===== src/rtl/count_sequencer_if.sv =====
// Host command / status bundle for count_sequencer; the host is the master, the sequencer the slave.
// Pure wiring, no latency; cmd_valid/cmd_ready form the only handshake.
interface count_sequencer_if #(
    parameter int WIDTH = 4
);
    logic             cmd_valid;
    logic             cmd_ready;
    logic [1:0]       cmd_op;
    logic [WIDTH-1:0] cmd_data;
    logic [WIDTH-1:0] limit;
    logic             auto_reload;
    logic [WIDTH-1:0] count;
    logic             busy;
    logic             tc_pulse;
    logic             done;

    modport master (
        output cmd_valid, cmd_op, cmd_data, limit, auto_reload,
        input  cmd_ready, count, busy, tc_pulse, done
    );

    modport slave (
        input  cmd_valid, cmd_op, cmd_data, limit, auto_reload,
        output cmd_ready, count, busy, tc_pulse, done
    );
endinterface


===== src/rtl/count_sequencer.sv =====
// Command-driven up-counter controller: start/pause/stop/load, terminal detect, optional auto-reload.
// Latency: count moves one negedge after the accepting edge; done/tc_pulse one negedge after count==limit.
// Backpressure: cmd_ready drops only for the single DONE cycle; commands are otherwise always accepted.
module count_sequencer #(
    parameter int WIDTH = 4
) (
    input  logic               clk,
    input  logic               reset,
    count_sequencer_if.slave   bus
);
    typedef enum logic [1:0] {
        IDLE  = 2'd0,
        RUN   = 2'd1,
        PAUSE = 2'd2,
        DONE  = 2'd3
    } state_t;

    localparam logic [1:0] OP_START = 2'b00;
    localparam logic [1:0] OP_PAUSE = 2'b01;
    localparam logic [1:0] OP_STOP  = 2'b10;
    localparam logic [1:0] OP_LOAD  = 2'b11;

    state_t           state_q, state_d;
    logic [WIDTH-1:0] count_q, count_d;
    logic [WIDTH-1:0] limit_q, limit_d;
    logic             reload_q, reload_d;
    logic             tc_q, tc_d;
    logic             cmd_ready;
    logic             accept;

    assign cmd_ready = (state_q != DONE);
    assign accept    = bus.cmd_valid & cmd_ready;

    always_comb begin
        state_d  = state_q;
        count_d  = count_q;
        limit_d  = limit_q;
        reload_d = reload_q;
        tc_d     = 1'b0;
        case (state_q)
            IDLE: begin
                if (accept) begin
                    case (bus.cmd_op)
                        OP_START: begin
                            state_d  = RUN;
                            limit_d  = bus.limit;
                            reload_d = bus.auto_reload;
                        end
                        OP_LOAD: count_d = bus.cmd_data;
                        OP_STOP: count_d = '0;
                        default: ;
                    endcase
                end
            end
            RUN: begin
                // An accepted PAUSE/STOP/LOAD takes the place of this edge's increment and terminal check.
                if (accept && bus.cmd_op == OP_PAUSE) begin
                    state_d = PAUSE;
                end else if (accept && bus.cmd_op == OP_STOP) begin
                    state_d = IDLE;
                    count_d = '0;
                end else if (accept && bus.cmd_op == OP_LOAD) begin
                    count_d = bus.cmd_data;
                end else if (count_q == limit_q) begin
                    if (reload_q) begin
                        count_d = '0;
                        tc_d    = 1'b1;
                    end else begin
                        state_d = DONE;
                    end
                end else begin
                    count_d = count_q + WIDTH'(1);
                end
            end
            PAUSE: begin
                if (accept) begin
                    case (bus.cmd_op)
                        OP_START: state_d = RUN;
                        OP_STOP: begin
                            state_d = IDLE;
                            count_d = '0;
                        end
                        OP_LOAD: count_d = bus.cmd_data;
                        default: ;
                    endcase
                end
            end
            default: state_d = IDLE;
        endcase
    end

    always_ff @(negedge clk or posedge reset) begin
        if (reset) begin
            state_q  <= IDLE;
            count_q  <= '0;
            limit_q  <= '0;
            reload_q <= 1'b0;
            tc_q     <= 1'b0;
        end else begin
            state_q  <= state_d;
            count_q  <= count_d;
            limit_q  <= limit_d;
            reload_q <= reload_d;
            tc_q     <= tc_d;
        end
    end

    assign bus.cmd_ready = cmd_ready;
    assign bus.count     = count_q;
    assign bus.busy      = (state_q == RUN) || (state_q == PAUSE);
    assign bus.done      = (state_q == DONE);
    assign bus.tc_pulse  = tc_q;
endmodule


===== src/flat_wrapper.sv =====
// flat-port wrapper written by rule: the top's interface ports become plain ports
module count_sequencer_flat 
#(
    parameter int WIDTH = 4
)
  (clk, reset, bus_cmd_valid, bus_cmd_op, bus_cmd_data, bus_limit, bus_auto_reload, bus_cmd_ready, bus_count, bus_busy, bus_tc_pulse, bus_done);
  count_sequencer_if #(.WIDTH(WIDTH)) bus_i ();
  input  logic clk;
  input  logic reset;
  input wire logic [$bits(bus_i.cmd_valid)-1:0] bus_cmd_valid;
  input wire logic [$bits(bus_i.cmd_op)-1:0] bus_cmd_op;
  input wire logic [$bits(bus_i.cmd_data)-1:0] bus_cmd_data;
  input wire logic [$bits(bus_i.limit)-1:0] bus_limit;
  input wire logic [$bits(bus_i.auto_reload)-1:0] bus_auto_reload;
  output wire logic [$bits(bus_i.cmd_ready)-1:0] bus_cmd_ready;
  output wire logic [$bits(bus_i.count)-1:0] bus_count;
  output wire logic [$bits(bus_i.busy)-1:0] bus_busy;
  output wire logic [$bits(bus_i.tc_pulse)-1:0] bus_tc_pulse;
  output wire logic [$bits(bus_i.done)-1:0] bus_done;
  assign bus_i.cmd_valid = bus_cmd_valid;
  assign bus_i.cmd_op = bus_cmd_op;
  assign bus_i.cmd_data = bus_cmd_data;
  assign bus_i.limit = bus_limit;
  assign bus_i.auto_reload = bus_auto_reload;
  assign bus_cmd_ready = bus_i.cmd_ready;
  assign bus_count = bus_i.count;
  assign bus_busy = bus_i.busy;
  assign bus_tc_pulse = bus_i.tc_pulse;
  assign bus_done = bus_i.done;
  count_sequencer #(.WIDTH(WIDTH)) u_core (.clk(clk), .reset(reset), .bus(bus_i));
endmodule

===== config.mk =====
export PLATFORM = ihp-sg13g2
export DESIGN_NAME = count_sequencer_flat
export DESIGN_NICKNAME = d
export VERILOG_FILES = /design/src/rtl/count_sequencer_if.sv /design/src/rtl/count_sequencer.sv /design/src/flat_wrapper.sv
export SDC_FILE = /design/constraint.sdc
export NUM_CORES = 1
export LEC_CHECK = 0
export BUFFER_PORTS_ARGS = -buffer_cell sg13g2_buf_2
export CORE_AREA = 25 25 88 91
export DETAILED_ROUTE_END_ITERATION = 10
export DIE_AREA = 0 0 113 116
export PLACE_DENSITY = 0.56
export SLEW_MARGIN = 15
export SYNTH_ARGS = -nofsm -noshare
export SYNTH_HDL_FRONTEND = slang
export SYNTH_SLANG_ARGS = --single-unit

===== constraint.sdc =====
create_clock -name clk -period 2.3 [get_ports clk]
set_input_delay 0 -clock clk [delete_from_list [all_inputs] [get_ports clk]]
set_output_delay 0 -clock clk [all_outputs]
set_load 0.02 [all_outputs]

==> results of run 1 <==
[logic make-up after synthesis]
logic type	after synthesis	synth area share [%]
AND/OR/NAND/NOR	30	20.76
AO/OA/AOI/OAI	22	17.94
flip-flops	12	45.45
buffers and inverters	11	4.629
XOR/XNOR	5	5.611
multiplexers	4	5.611
[registers in the layout, summed over array words and instances (netlist names)]
| name | flops |
|---|---|
| u_core.bus.count | 4 |
| u_core.bus.tc_pulse | 1 |
| u_core.limit_q | 4 |
| u_core.reload_q | 1 |
| u_core.state_q | 2 |
[where the power goes]
part	internal, mW	switching (mW)	total, mW
Combinational	0.0835	0.0974	0.181
Clock	0.0422	0.0710	0.113
Sequential	0.362	0.0390	0.401
Total	0.487	0.207	0.695
[path summary, 6_finish.rpt]
kind / start / endpoint / depth (start not counted) / slack [ps]
max in group asynchronous: reset / u_core.limit_q[0] / 3 / 760
max: u_core.state_q[0] / bus_cmd_ready / 3 / 400
min: u_core.limit_q[2] / u_core.limit_q[2] / 1 / 330
min reg2reg: u_core.limit_q[2] / u_core.limit_q[2] / 1 / 330
max reg2reg: u_core.bus.count[0] / u_core.bus.count[0] / 5 / 1080
min in group asynchronous: reset / u_core.limit_q[1] / 2 / 1220
[cells in the final DEF, fill, tap and decap left out, types with 3 or more instances in the layout]
cell      Yosys  layout
nor2_1        8       8
a21oi_1       3       3
and2_1        3       3
inv_1        11      22
a21o_1        5       5
a22oi_1       5       5
dfrbpq_1     12      12
mux2_1        4       4
nand2_1       7       7
o21ai_1       8       8
nand3_1       4       4
xnor2_1       4       4
buf_2         0      24
[cell type report]
| class | count | area [um2] |
|---|---|---|
| Clock buffer | 3 | 27.22 |
| Clock inverter | 12 | 65.32 |
| Fill cell | 272 | 2431 |
| Inverter | 10 | 54.43 |
| Multi-Input combinational cell | 61 | 645.9 |
| Sequential cell | 12 | 587.9 |
| Timing Repair Buffer | 22 | 197.8 |
[cells in the mapped netlist (3+ instances only)]
master / instances / share of area (%)
a22oi_1: 5 / 4.2
mux2_1: 4 / 5.6
a21o_1: 5 / 4.9
dfrbpq_1: 12 / 45
nand3_1: 4 / 2.8
nand2_1: 7 / 3.9
a21oi_1: 3 / 2.1
xnor2_1: 4 / 4.5
o21ai_1: 8 / 5.6
and2_1: 3 / 2.1
nor2_1: 8 / 4.5
inv_1: 11 / 4.6
[worst max-delay path: cells and delay by family (launching register included)]
kind / cells / cell delay [ps]
buf+inv: 2 / 150
flops: 1 / 260
simple gates: 1 / 150
[metrics by stage]
step | util (%) | std cells | area (um2)
2_1_floorplan | - | 84 | 1294
3_3_place_gp | 37.19 | 106 | 1491
3_5_place_dp | 37.19 | 106 | 1491
4_1_cts | 39.37 | 120 | 1579
5_1_grt | 39.37 | 120 | 1579
6_report | 39.37 | 120 | 1579
[routing by layer]
metal	vias to the layer above	routed length, um	global-route usage, %
Metal1	373	-	-
Metal2	259	1405	6.821
Metal3	8	1295	5.711
Metal4	0	26	0
Metal5	-	0	0
==> metrics.md, run 1 <==
| Metric | Value |
|---|---|
| PortBufs | `21` |
| Area Overhead vs Synth | `22.02%` |
| DP HPWL | `2189 um` |
| Clock-pin slew of the registers on the worst-case setup and hold paths | `30 ps` |
| Postcts setup bufs | `0` |
| Hold Path Class | `flip-flop to flip-flop` |
| Ys Warns | `1` |
| Antenna fix cells | `0` |
| Tot Pwr | `0.6950 mW` |
| Die Span Y | `116 um` |
| #FFs+latches synth | `12` |
| Sequence of cells on the critical path | `and2_1 -> inv_1 -> buf_2` |
| Synth Net Count | `98` |
| Starting Density | `32.26%` |
| Outcome | `complete, no violations` |
| Slew @ Worst Pin | `328.0 ps` |
| CTS Hold Buffers Added | `0` |
| Drt drc | `0` |
| Skew final | `16.28 ps` |
| TritonCTS clock tree | `done` |
| Final WL | `2728 um` |
| Total CTS buffers | `3` |
| Final hold violations | `0` |
| Critical Setup Path Class | `flip-flop to primary output` |
| Max cap viols | `0` |
| P_leak | `155.7 nW` |
| Initial antenna violation count | `0` |
| Distinct cell type count after synthesis | `22` |
| Post-synthesis sequential area ratio | `45.45%` |
| Clock Sinks | `12` |
| Unrepaired setup endpoints after global routing | `no` |
| Largest net degree at the start of global routing | `9` |
| Routed wire per std cell | `22.73 um` |
| Pwr/cell area | `440.3 nW/um2` |
| I/O pins | `22` |
| Cells after synthesis | `84` |
| Predominant post-synthesis flop cell | `dfrbpq_1` |
| CP Data Required Time | `2300 ps` |
| CP Max Fanout | `7` |
| Worst VDD drop | `4.415 mV` |
| Min Hold Slack | `329.2 ps` |
| Max-fanout violation count | `0` |
| Die area | `13110 um2` |
| Well tap count | `0` |
| Crit-path slowest cell | `dfrbpq_1` |
| Mapped Area | `1294 um2` |
| Die width | `113 um` |
| Worst setup margin | `398.9 ps` |
| GRT Residual Overflow | `0` |
| Final setup fails | `0` |
| Clk Latency, worst-skew pair | `210 ps` |
| Row cnt | `17` |
| Share of cells above drive strength 1 | `22.50%` |
| First-pass GRT wire length | `4456 um` |
| Mapped Avg Cell Area | `15.40 um2` |
| Pins over their slew limit | `0` |
| GRT Total Usage | `3.115%` |
| Startpoint Class | `flip-flop` |
| Setup TNS | `0 ps` |
| CTS Buffer Depth | `2` |
| Critical Path Max Stage Delay | `260 ps` |
| Relative slew slack | `86.92%` |
| Final ANT Viol Nets | `0` |
| CTS root buf | `buf_2` |
| WP data arrival | `1900 ps` |
| Fin nets | `136` |
| H-Tree Level Count | `1` |
| Pre-CTS setup slack | `267.9 ps` |
| Core area | `4010 um2` |
| Post-CTS Resized | `0` |
| Via count | `640` |
| Starting DRT DRC Count | `27` |
| Drt first pass iters | `3` |
| Worst setup EP type | `primary output` |
| Vias in the first global route | `706` |
| Avg Vias per Cell | `5.333` |
| Gpl congestion | `0.4905` |
Power figures use the tool's default switching activity.
==> run 2, diff against run 1 <==
--- a/config.mk
+++ b/config.mk
@@ -5,11 +5,12 @@
 export SDC_FILE = /design/constraint.sdc
 export NUM_CORES = 1
 export LEC_CHECK = 0
+export ABC_AREA = 1
 export BUFFER_PORTS_ARGS = -buffer_cell sg13g2_buf_2
 export CORE_AREA = 25 25 88 91
 export DETAILED_ROUTE_END_ITERATION = 10
 export DIE_AREA = 0 0 113 116
-export PLACE_DENSITY = 0.56
+export PLACE_DENSITY = 0.65
 export SLEW_MARGIN = 15
 export SYNTH_ARGS = -nofsm -noshare
 export SYNTH_HDL_FRONTEND = slang
==> constraint.sdc (replaced) <==
create_clock -name clk -period 1.54 [get_ports clk]
set_input_delay 0 -clock clk [delete_from_list [all_inputs] [get_ports clk]]
set_output_delay 0 -clock clk [all_outputs]
set_load 0.02 [all_outputs]
==> run 2 against run 1 <==
Net effect: clock skew is 13 ps lower; critical endpoint is now bus_busy; worst setup slack got worse by 320 ps; sequential share of layout area fell by 4.8 points; synthesized area rose by 18%; cell count increased by 27%; clock power increased by 49%; via count rose by 21%.
==> metrics.md, run 2 <==
| Metric | Value |
|---|---|
| Drt first pass iters | `4 (+1)` |
| Die area | `13110 um2 (unchanged)` |
| Routing usage on Metal2 | `8.263% (+1.4 points)` |
| Max cap viols | `0 (unchanged)` |
| Unrepaired setup endpoints after global routing | `no` |
| Gpl congestion | `0.5046 (+2.9%)` |
| Routed wire per std cell | `19.58 um (-14%)` |
| Final Cell Area | `1823 um2 (+16%)` |
| Pwr/cell area | `825.3 nW/um2 (+87%)` |
| Outcome | `complete, no violations` |
| Synth area leader | `dfrbpq_1` |
| Final ANT Viol Nets | `0 (unchanged)` |
| Slew @ Worst Pin | `177.3 ps (-150.6 ps)` |
| Final hold violations | `0 (unchanged)` |
| R2R cell count | `7 (+2)` |
| R2R Path End | `u_core.state_q[1]` |
| Worst setup EP type | `primary output` |
| Avg Vias per Cell | `5.112 (-4.2%)` |
| Cells after synthesis | `114 (+36%)` |
| Fin nets | `168 (+24%)` |
| Most frequent cell after synthesis | `nand2_1` |
| GRT Total Usage | `3.225% (+0.11 points)` |
| I/O pins | `22 (unchanged)` |
| Combinational share of power | `40.7% (+15 points)` |
| Tot Pwr | `1.505 mW (+120%)` |
| Crit path max-delay family | `flip-flops` |
| Largest cells by area after synthesis | `dfrbpq_1 39%, nand2_1 17%, nand3_1 5.4%` |
| Worst Hold Path EP | `u_core.limit_q[2]` |
| Distinct cell type count after synthesis | `21 (-4.5%)` |
| Mapped Avg Cell Area | `13.39 um2 (-13%)` |
| Starting DRT DRC Count | `38 (+41%)` |
| Antenna fix cells | `0 (unchanged)` |
| Post-synth top area share | `38.53% (-6.9 points)` |
| Total CTS buffers | `3 (unchanged)` |
| Max-fanout violation count | `0 (unchanged)` |
| PortBufs | `21 (unchanged)` |
| Die width | `113 um (unchanged)` |
| GRT Residual Overflow | `0 (unchanged)` |
| CTS Hold Buffers Added | `0 (unchanged)` |
| Metal3 Resource Use GR | `4.955% (-0.76 points)` |
| Sequence of cells on the critical path | `inv_4 -> nor2_2 -> nand2b_1 -> buf_2` |
| Startpoint Class | `flip-flop` |
| Setup TNS | `0 ps (unchanged)` |
| DP HPWL | `2446 um (+12%)` |
| H-Tree Level Count | `1 (unchanged)` |
| CP Max Fanout | `4 (-3)` |
| Via count | `777 (+21%)` |
| Ys Warns | `1 (unchanged)` |
| Share of cells above drive strength 1 | `24.34% (+1.8 points)` |
| Synth Net Count | `128 (+31%)` |
| Area after DPL | `1729 um2 (+16%)` |
| Min-Delay Startpoint | `u_core.limit_q[2]` |
| Critical Path Max Stage Delay | `220 ps (-40 ps)` |
| Initial antenna violation count | `0 (unchanged)` |
| CTS root buf | `buf_2` |
| Clk Latency, worst-skew pair | `200 ps (about the same)` |
| Util after Layout | `45.48% (+6.1 points)` |
| P_leak | `142.6 nW (-8.4%)` |
| Non-Filler Instances | `152 (+27%)` |
| Largest net degree at the start of global routing | `9 (unchanged)` |
| Hold Path Class | `flip-flop to flip-flop` |
| Postcts setup bufs | `0 (unchanged)` |
| Clock-pin slew of the registers on the worst-case setup and hold paths | `30 ps (about the same)` |
| Starting Density | `38.05% (+5.8 points)` |
| #FFs+latches synth | `12 (unchanged)` |
| WP data arrival | `1460 ps (-440 ps)` |
| Flop-to-flop setup slack | `510 ps (-570 ps)` |
| Area Overhead vs Synth | `19.50%` |
| TritonCTS clock tree | `done` |
| Skew final | `3.532 ps (-12.75 ps)` |
| Relative slew slack | `92.93% (+6.0 points)` |
| Switching share of power | `36.61% (+6.8 points)` |
| First-pass GRT wire length | `4694 um (+5.3%)` |
| Mapped Area | `1526 um2 (+18%)` |
| Drt drc | `0 (unchanged)` |
| Most Crowded Layer GR | `Metal2` |
| Pre-CTS setup slack | `-33.13 ps (-301.0 ps)` |
| Worst VDD drop | `13.51 mV (+210%)` |
| Post-synthesis sequential area ratio | `38.53% (-6.9 points)` |
| Most frequent cells in the layout | `35 x nand2_1, 24 x buf_2, 20 x inv_1` |
| Crit path buf inv count | `2 (unchanged)` |
| Die Span Y | `116 um (unchanged)` |
| WHS Path Cells | `1 (unchanged)` |
| Predominant post-synthesis flop cell | `dfrbpq_1` |
| Pins over their slew limit | `0 (unchanged)` |
| Final WL | `2976 um (+9.1%)` |
| Psw | `0.5509 mW (+170%)` |
| Core area | `4010 um2 (unchanged)` |
| Final setup fails | `0 (unchanged)` |
| Clock Power Share | `11.2% (-5.1 points)` |
| CTS Buffer Depth | `2 (unchanged)` |
| Clock Sinks | `12 (unchanged)` |
| CP Data Required Time | `1540 ps (-760 ps)` |
| GR Metal4 Demand/Resource | `0% (unchanged)` |
| Worst setup margin | `77.96 ps (-320.9 ps)` |
| Int Power | `0.9538 mW (+96%)` |
| Commonest non-fill, non-tap cell in the layout | `nand2_1` |
| Most frequent cells after synthesis | `35 x nand2_1, 12 x dfrbpq_1, 11 x nor2_1, 9 x inv_1, 9 x nand3_1` |
| Row cnt | `17 (unchanged)` |
| Reg power frac | `48.1% (-9.6 points)` |
| Worst r2r src | `u_core.bus.count[0]` |
| Min Hold Slack | `333.0 ps (+3.748 ps)` |
| Critical Setup Path Class | `flip-flop to primary output` |
| Placed Cells | `138 (+30%)` |
| Well tap count | `0 (unchanged)` |
| Vias in the first global route | `774 (+9.6%)` |
| Crit-path slowest cell | `dfrbpq_2` |
## run 2: how the worst max path moves through the flow
| stage | startpoint | to | slack (ps) | cells past startpoint |
|---|---|---|---|---|
| final | u_core.state_q[1] | bus_busy | 80 | 4 |
| after global routing | u_core.state_q[1] | bus_busy | 20 | 4 |
| after CTS | u_core.state_q[1] | bus_busy | 30 | 4 |
| after detailed placement | bus_cmd_op[0] | u_core.state_q[1] | -30 | 8 |
| after global placement | bus_cmd_op[0] | u_core.bus.count[3] | 10 | 8 |
| after floorplan | bus_cmd_op[0] | u_core.state_q[0] | 120 | 8 |
## run 2: cell families (layout without fill, tap and decap cells)
| family | Yosys count | after routing | share of synthesized area [%] |
|---|---|---|---|
| flops | 12 | 12 | 38.53 |
| mux | 4 | 4 | 4.756 |
| buf+inv | 12 | 50 | 6.183 |
| xor+xnor | 9 | 9 | 8.561 |
| compound gates | 7 | 7 | 4.400 |
| simple gates | 70 | 70 | 37.57 |
## run 2: power by group through the flow
stage | clock, mW | combinational [mW] | sequential (mW)
6_report | 0.168 | 0.613 | 0.723
5_1_grt | 0.196 | 0.691 | 0.740
4_1_cts | 0.170 | 0.619 | 0.724
3_5_place_dp | 0.0359 | 0.616 | 0.722
3_3_place_gp | 0.0359 | 0.600 | 0.720
2_1_floorplan | 0.0359 | 0.460 | 0.715
## run 2: per-layer routing
| layer | routed length, um | vias to the layer above |
|---|---|---|
| Metal2 | 1730 | 325 |
| Metal3 | 1228 | 6 |
| Metal1 | - | 446 |
| Metal4 | 16 | 0 |
| Metal5 | 0 | - |
## run 2: layout make-up
type | count | area (um2)
clock buffers | 3 | 27.22
clock inverters | 12 | 65.32
fillers | 262 | 2186
inverters | 10 | 65.32
multi-input cells | 90 | 847.3
flip-flops and latches | 12 | 591.5
repair buffers | 25 | 226.8
## run 2: timing repair
item | 4_1_cts | 5_1_grt
gates resized for setup | 2 | 1
endpoints found under the setup margin | 1 | 1
hold endpoints to repair | 0 | 0
pin swaps | 0 | 0
==> run 3, diff against run 2 <==
--- a/config.mk
+++ b/config.mk
@@ -5,12 +5,11 @@
 export SDC_FILE = /design/constraint.sdc
 export NUM_CORES = 1
 export LEC_CHECK = 0
-export ABC_AREA = 1
 export BUFFER_PORTS_ARGS = -buffer_cell sg13g2_buf_2
 export CORE_AREA = 25 25 88 91
 export DETAILED_ROUTE_END_ITERATION = 10
 export DIE_AREA = 0 0 113 116
-export PLACE_DENSITY = 0.65
+export PLACE_DENSITY = 0.59
 export SLEW_MARGIN = 15
 export SYNTH_ARGS = -nofsm -noshare
 export SYNTH_HDL_FRONTEND = slang
==> run 3 against run 2 <==
Net effect: clock skew increased by 6.3 ps; sequential cell count did not move; clock power barely moved; worst setup slack lost 14 ps; sequential power is 17% lower; die area did not move; power is 30% lower; via count is 13% lower; worst hold slack lost 10 ps; sequential share of layout area is 3.6 points higher; critical endpoint is now bus_cmd_ready; highest routed layer unchanged.
==> metrics.md, run 3 (same netlist as run 1, synthesis figures left out) <==
| Metric | Value |
|---|---|
| Pins over their slew limit | `0 (unchanged)` |
| Startpoint Class | `flip-flop` |
| Critical Setup Path Class | `flip-flop to primary output` |
| Outcome | `complete, no violations` |
| Gpl congestion | `0.4915 (-2.6%)` |
| H-Tree Level Count | `1 (unchanged)` |
| Vias in the first global route | `711 (-8.1%)` |
| Worst setup EP type | `primary output` |
| Postcts setup bufs | `0 (unchanged)` |
| Area of the multi-input gates | `647.7 um2 (-24%)` |
| Final Cell Area | `1640 um2 (-10%)` |
| CP Max Fanout | `7 (+3)` |
| Core area | `4010 um2 (unchanged)` |
| Pwr/cell area | `639.5 nW/um2 (-23%)` |
| Share of cells above drive strength 1 | `26.40% (+2.1 points)` |
| Sequence of cells on the critical path | `and2_2 -> inv_1 -> buf_2` |
| Most frequent cells in the layout | `26 x buf_2, 22 x inv_1, 10 x dfrbpq_1` |
| TritonCTS clock tree | `done` |
| I/O pins | `22 (unchanged)` |
| Worst VDD drop | `5.685 mV (-58%)` |
| Clk Latency, worst-skew pair | `210 ps (about the same)` |
| Clock-pin slew of the registers on the worst-case setup and hold paths | `30 ps (about the same)` |
| R2R cell count | `5 (-2)` |
| Drt first pass iters | `4 (unchanged)` |
| Final ANT Viol Nets | `0 (unchanged)` |
| Die width | `113 um (unchanged)` |
| Non-Filler Instances | `125 (-18%)` |
| Well tap count | `0 (unchanged)` |
| Setup TNS | `0 ps (unchanged)` |
| First-pass GRT wire length | `4348 um (-7.4%)` |
| Clock Sinks | `12 (unchanged)` |
| Area after DPL | `1548 um2 (-10%)` |
| Fin nets | `141 (-16%)` |
| PortBufs | `21 (unchanged)` |
| DP HPWL | `2164 um (-12%)` |
| Relative slew slack | `92.02% (-0.91 points)` |
| Final hold violations | `0 (unchanged)` |
| Filler Cell Count | `280 (+6.9%)` |
| Skew final | `9.782 ps (+6.250 ps)` |
| Via count | `673 (-13%)` |
| Pre-CTS setup slack | `-13.28 ps (+19.85 ps)` |
| Unrepaired setup endpoints after global routing | `no` |
| Worst setup margin | `63.51 ps (-14.45 ps)` |
| CP Data Required Time | `1540 ps (about the same)` |
| Util after Layout | `40.91% (-4.6 points)` |
| Row cnt | `17 (unchanged)` |
| Tot Pwr | `1.049 mW (-30%)` |
| GRT Total Usage | `3.045% (-0.18 points)` |
| Slew @ Worst Pin | `200.1 ps (+22.71 ps)` |
| Drt drc | `0 (unchanged)` |
| P_leak | `150.9 nW (+5.8%)` |
| Hold Path Class | `flip-flop to flip-flop` |
| Largest net degree at the start of global routing | `9 (unchanged)` |
| CTS Buffer Depth | `2 (unchanged)` |
| Die Span Y | `116 um (unchanged)` |
| Critical Path Max Stage Delay | `230 ps (about the same)` |
| Max cap viols | `0 (unchanged)` |
| Max-fanout violation count | `0 (unchanged)` |
| Area Overhead vs Synth | `26.79%` |
| Crit-path slowest cell | `dfrbpq_2` |
| WHS Path Cells | `1 (unchanged)` |
| GRT Residual Overflow | `0 (unchanged)` |
| Avg Vias per Cell | `5.384 (+5.3%)` |
| Final WL | `2711 um (-8.9%)` |
| Reg area | `591.5 um2 (unchanged)` |
| Initial antenna violation count | `0 (unchanged)` |
| Antenna fix cells | `0 (unchanged)` |
| Routed wire per std cell | `21.69 um (+11%)` |
| Final setup fails | `0 (unchanged)` |
| Placed Cells | `111 (-20%)` |
| Starting Density | `32.26% (-5.8 points)` |
| Commonest non-fill, non-tap cell in the layout | `buf_2` |
| CTS root buf | `buf_2` |
| WP data arrival | `1480 ps (+20 ps)` |
| Die area | `13110 um2 (unchanged)` |
| Min Hold Slack | `322.9 ps (-10.06 ps)` |
| Starting DRT DRC Count | `54 (+42%)` |
| Total CTS buffers | `3 (unchanged)` |
## run 3: cell types whose count changed in the layout (fill, tap and decap cells not counted), moves of 3 or more
| cell | delta |
|---|---|
| nand2_1 | -28 |
| nand2_2 | -4 |
| a21o_1 | +4 |
| a22oi_1 | +5 |
| o21ai_1 | +6 |
| xor2_1 | -3 |
| nand3_1 | -5 |
## run 3: worst paths after layout
| kind | from | slack, ps | endpoint |
|---|---|---|---|
| max reg2reg | u_core.bus.count[0] | 460 | u_core.bus.count[3] |
| min | u_core.limit_q[2] | 320 | u_core.limit_q[2] |
| min in group asynchronous | reset | 850 | u_core.state_q[1] |
| max | u_core.state_q[0] | 60 | bus_cmd_ready |
| min reg2reg | u_core.limit_q[2] | 320 | u_core.limit_q[2] |
| max in group asynchronous | reset | 480 | u_core.limit_q[0] |
## run 3: final cells by class
class                   instances  share of cell area [%]
multi-input cells              61                   39.49
clock inverters                12                   3.982
clock buffers                   3                   1.659
flip-flops and latches         12                   36.06
repair buffers                 27                   15.49
inverters                      10                   3.319
## run 3: worst max-delay path: cells and delay by family (launching register included)
kind | cells | cell delay (ps)
and+or+nand+nor | 1 | 130
buffers and inverters | 2 | 140
DFF | 1 | 230
## run 3: power breakdown
group / total (mW) / internal [mW] / switching, mW
Clock: 0.169 / 0.0631 / 0.106
Sequential: 0.599 / 0.543 / 0.0561
Combinational: 0.281 / 0.134 / 0.147
## run 3: metal layers
layer / routed length (um) / GRT usage (%) / up-vias
Metal5: 0 / 0 / -
Metal4: 62 / 0 / 0
Metal3: 1229 / 5.263 / 17
Metal2: 1419 / 7.068 / 275
Metal1: - / - / 381
## run 3: what timing repair did
item | 4_1_cts | 5_1_grt
hold buffers | 0 | 0
resized for setup | 1 | 2
setup endpoints to repair | 1 | 1
pin swaps | 0 | 0
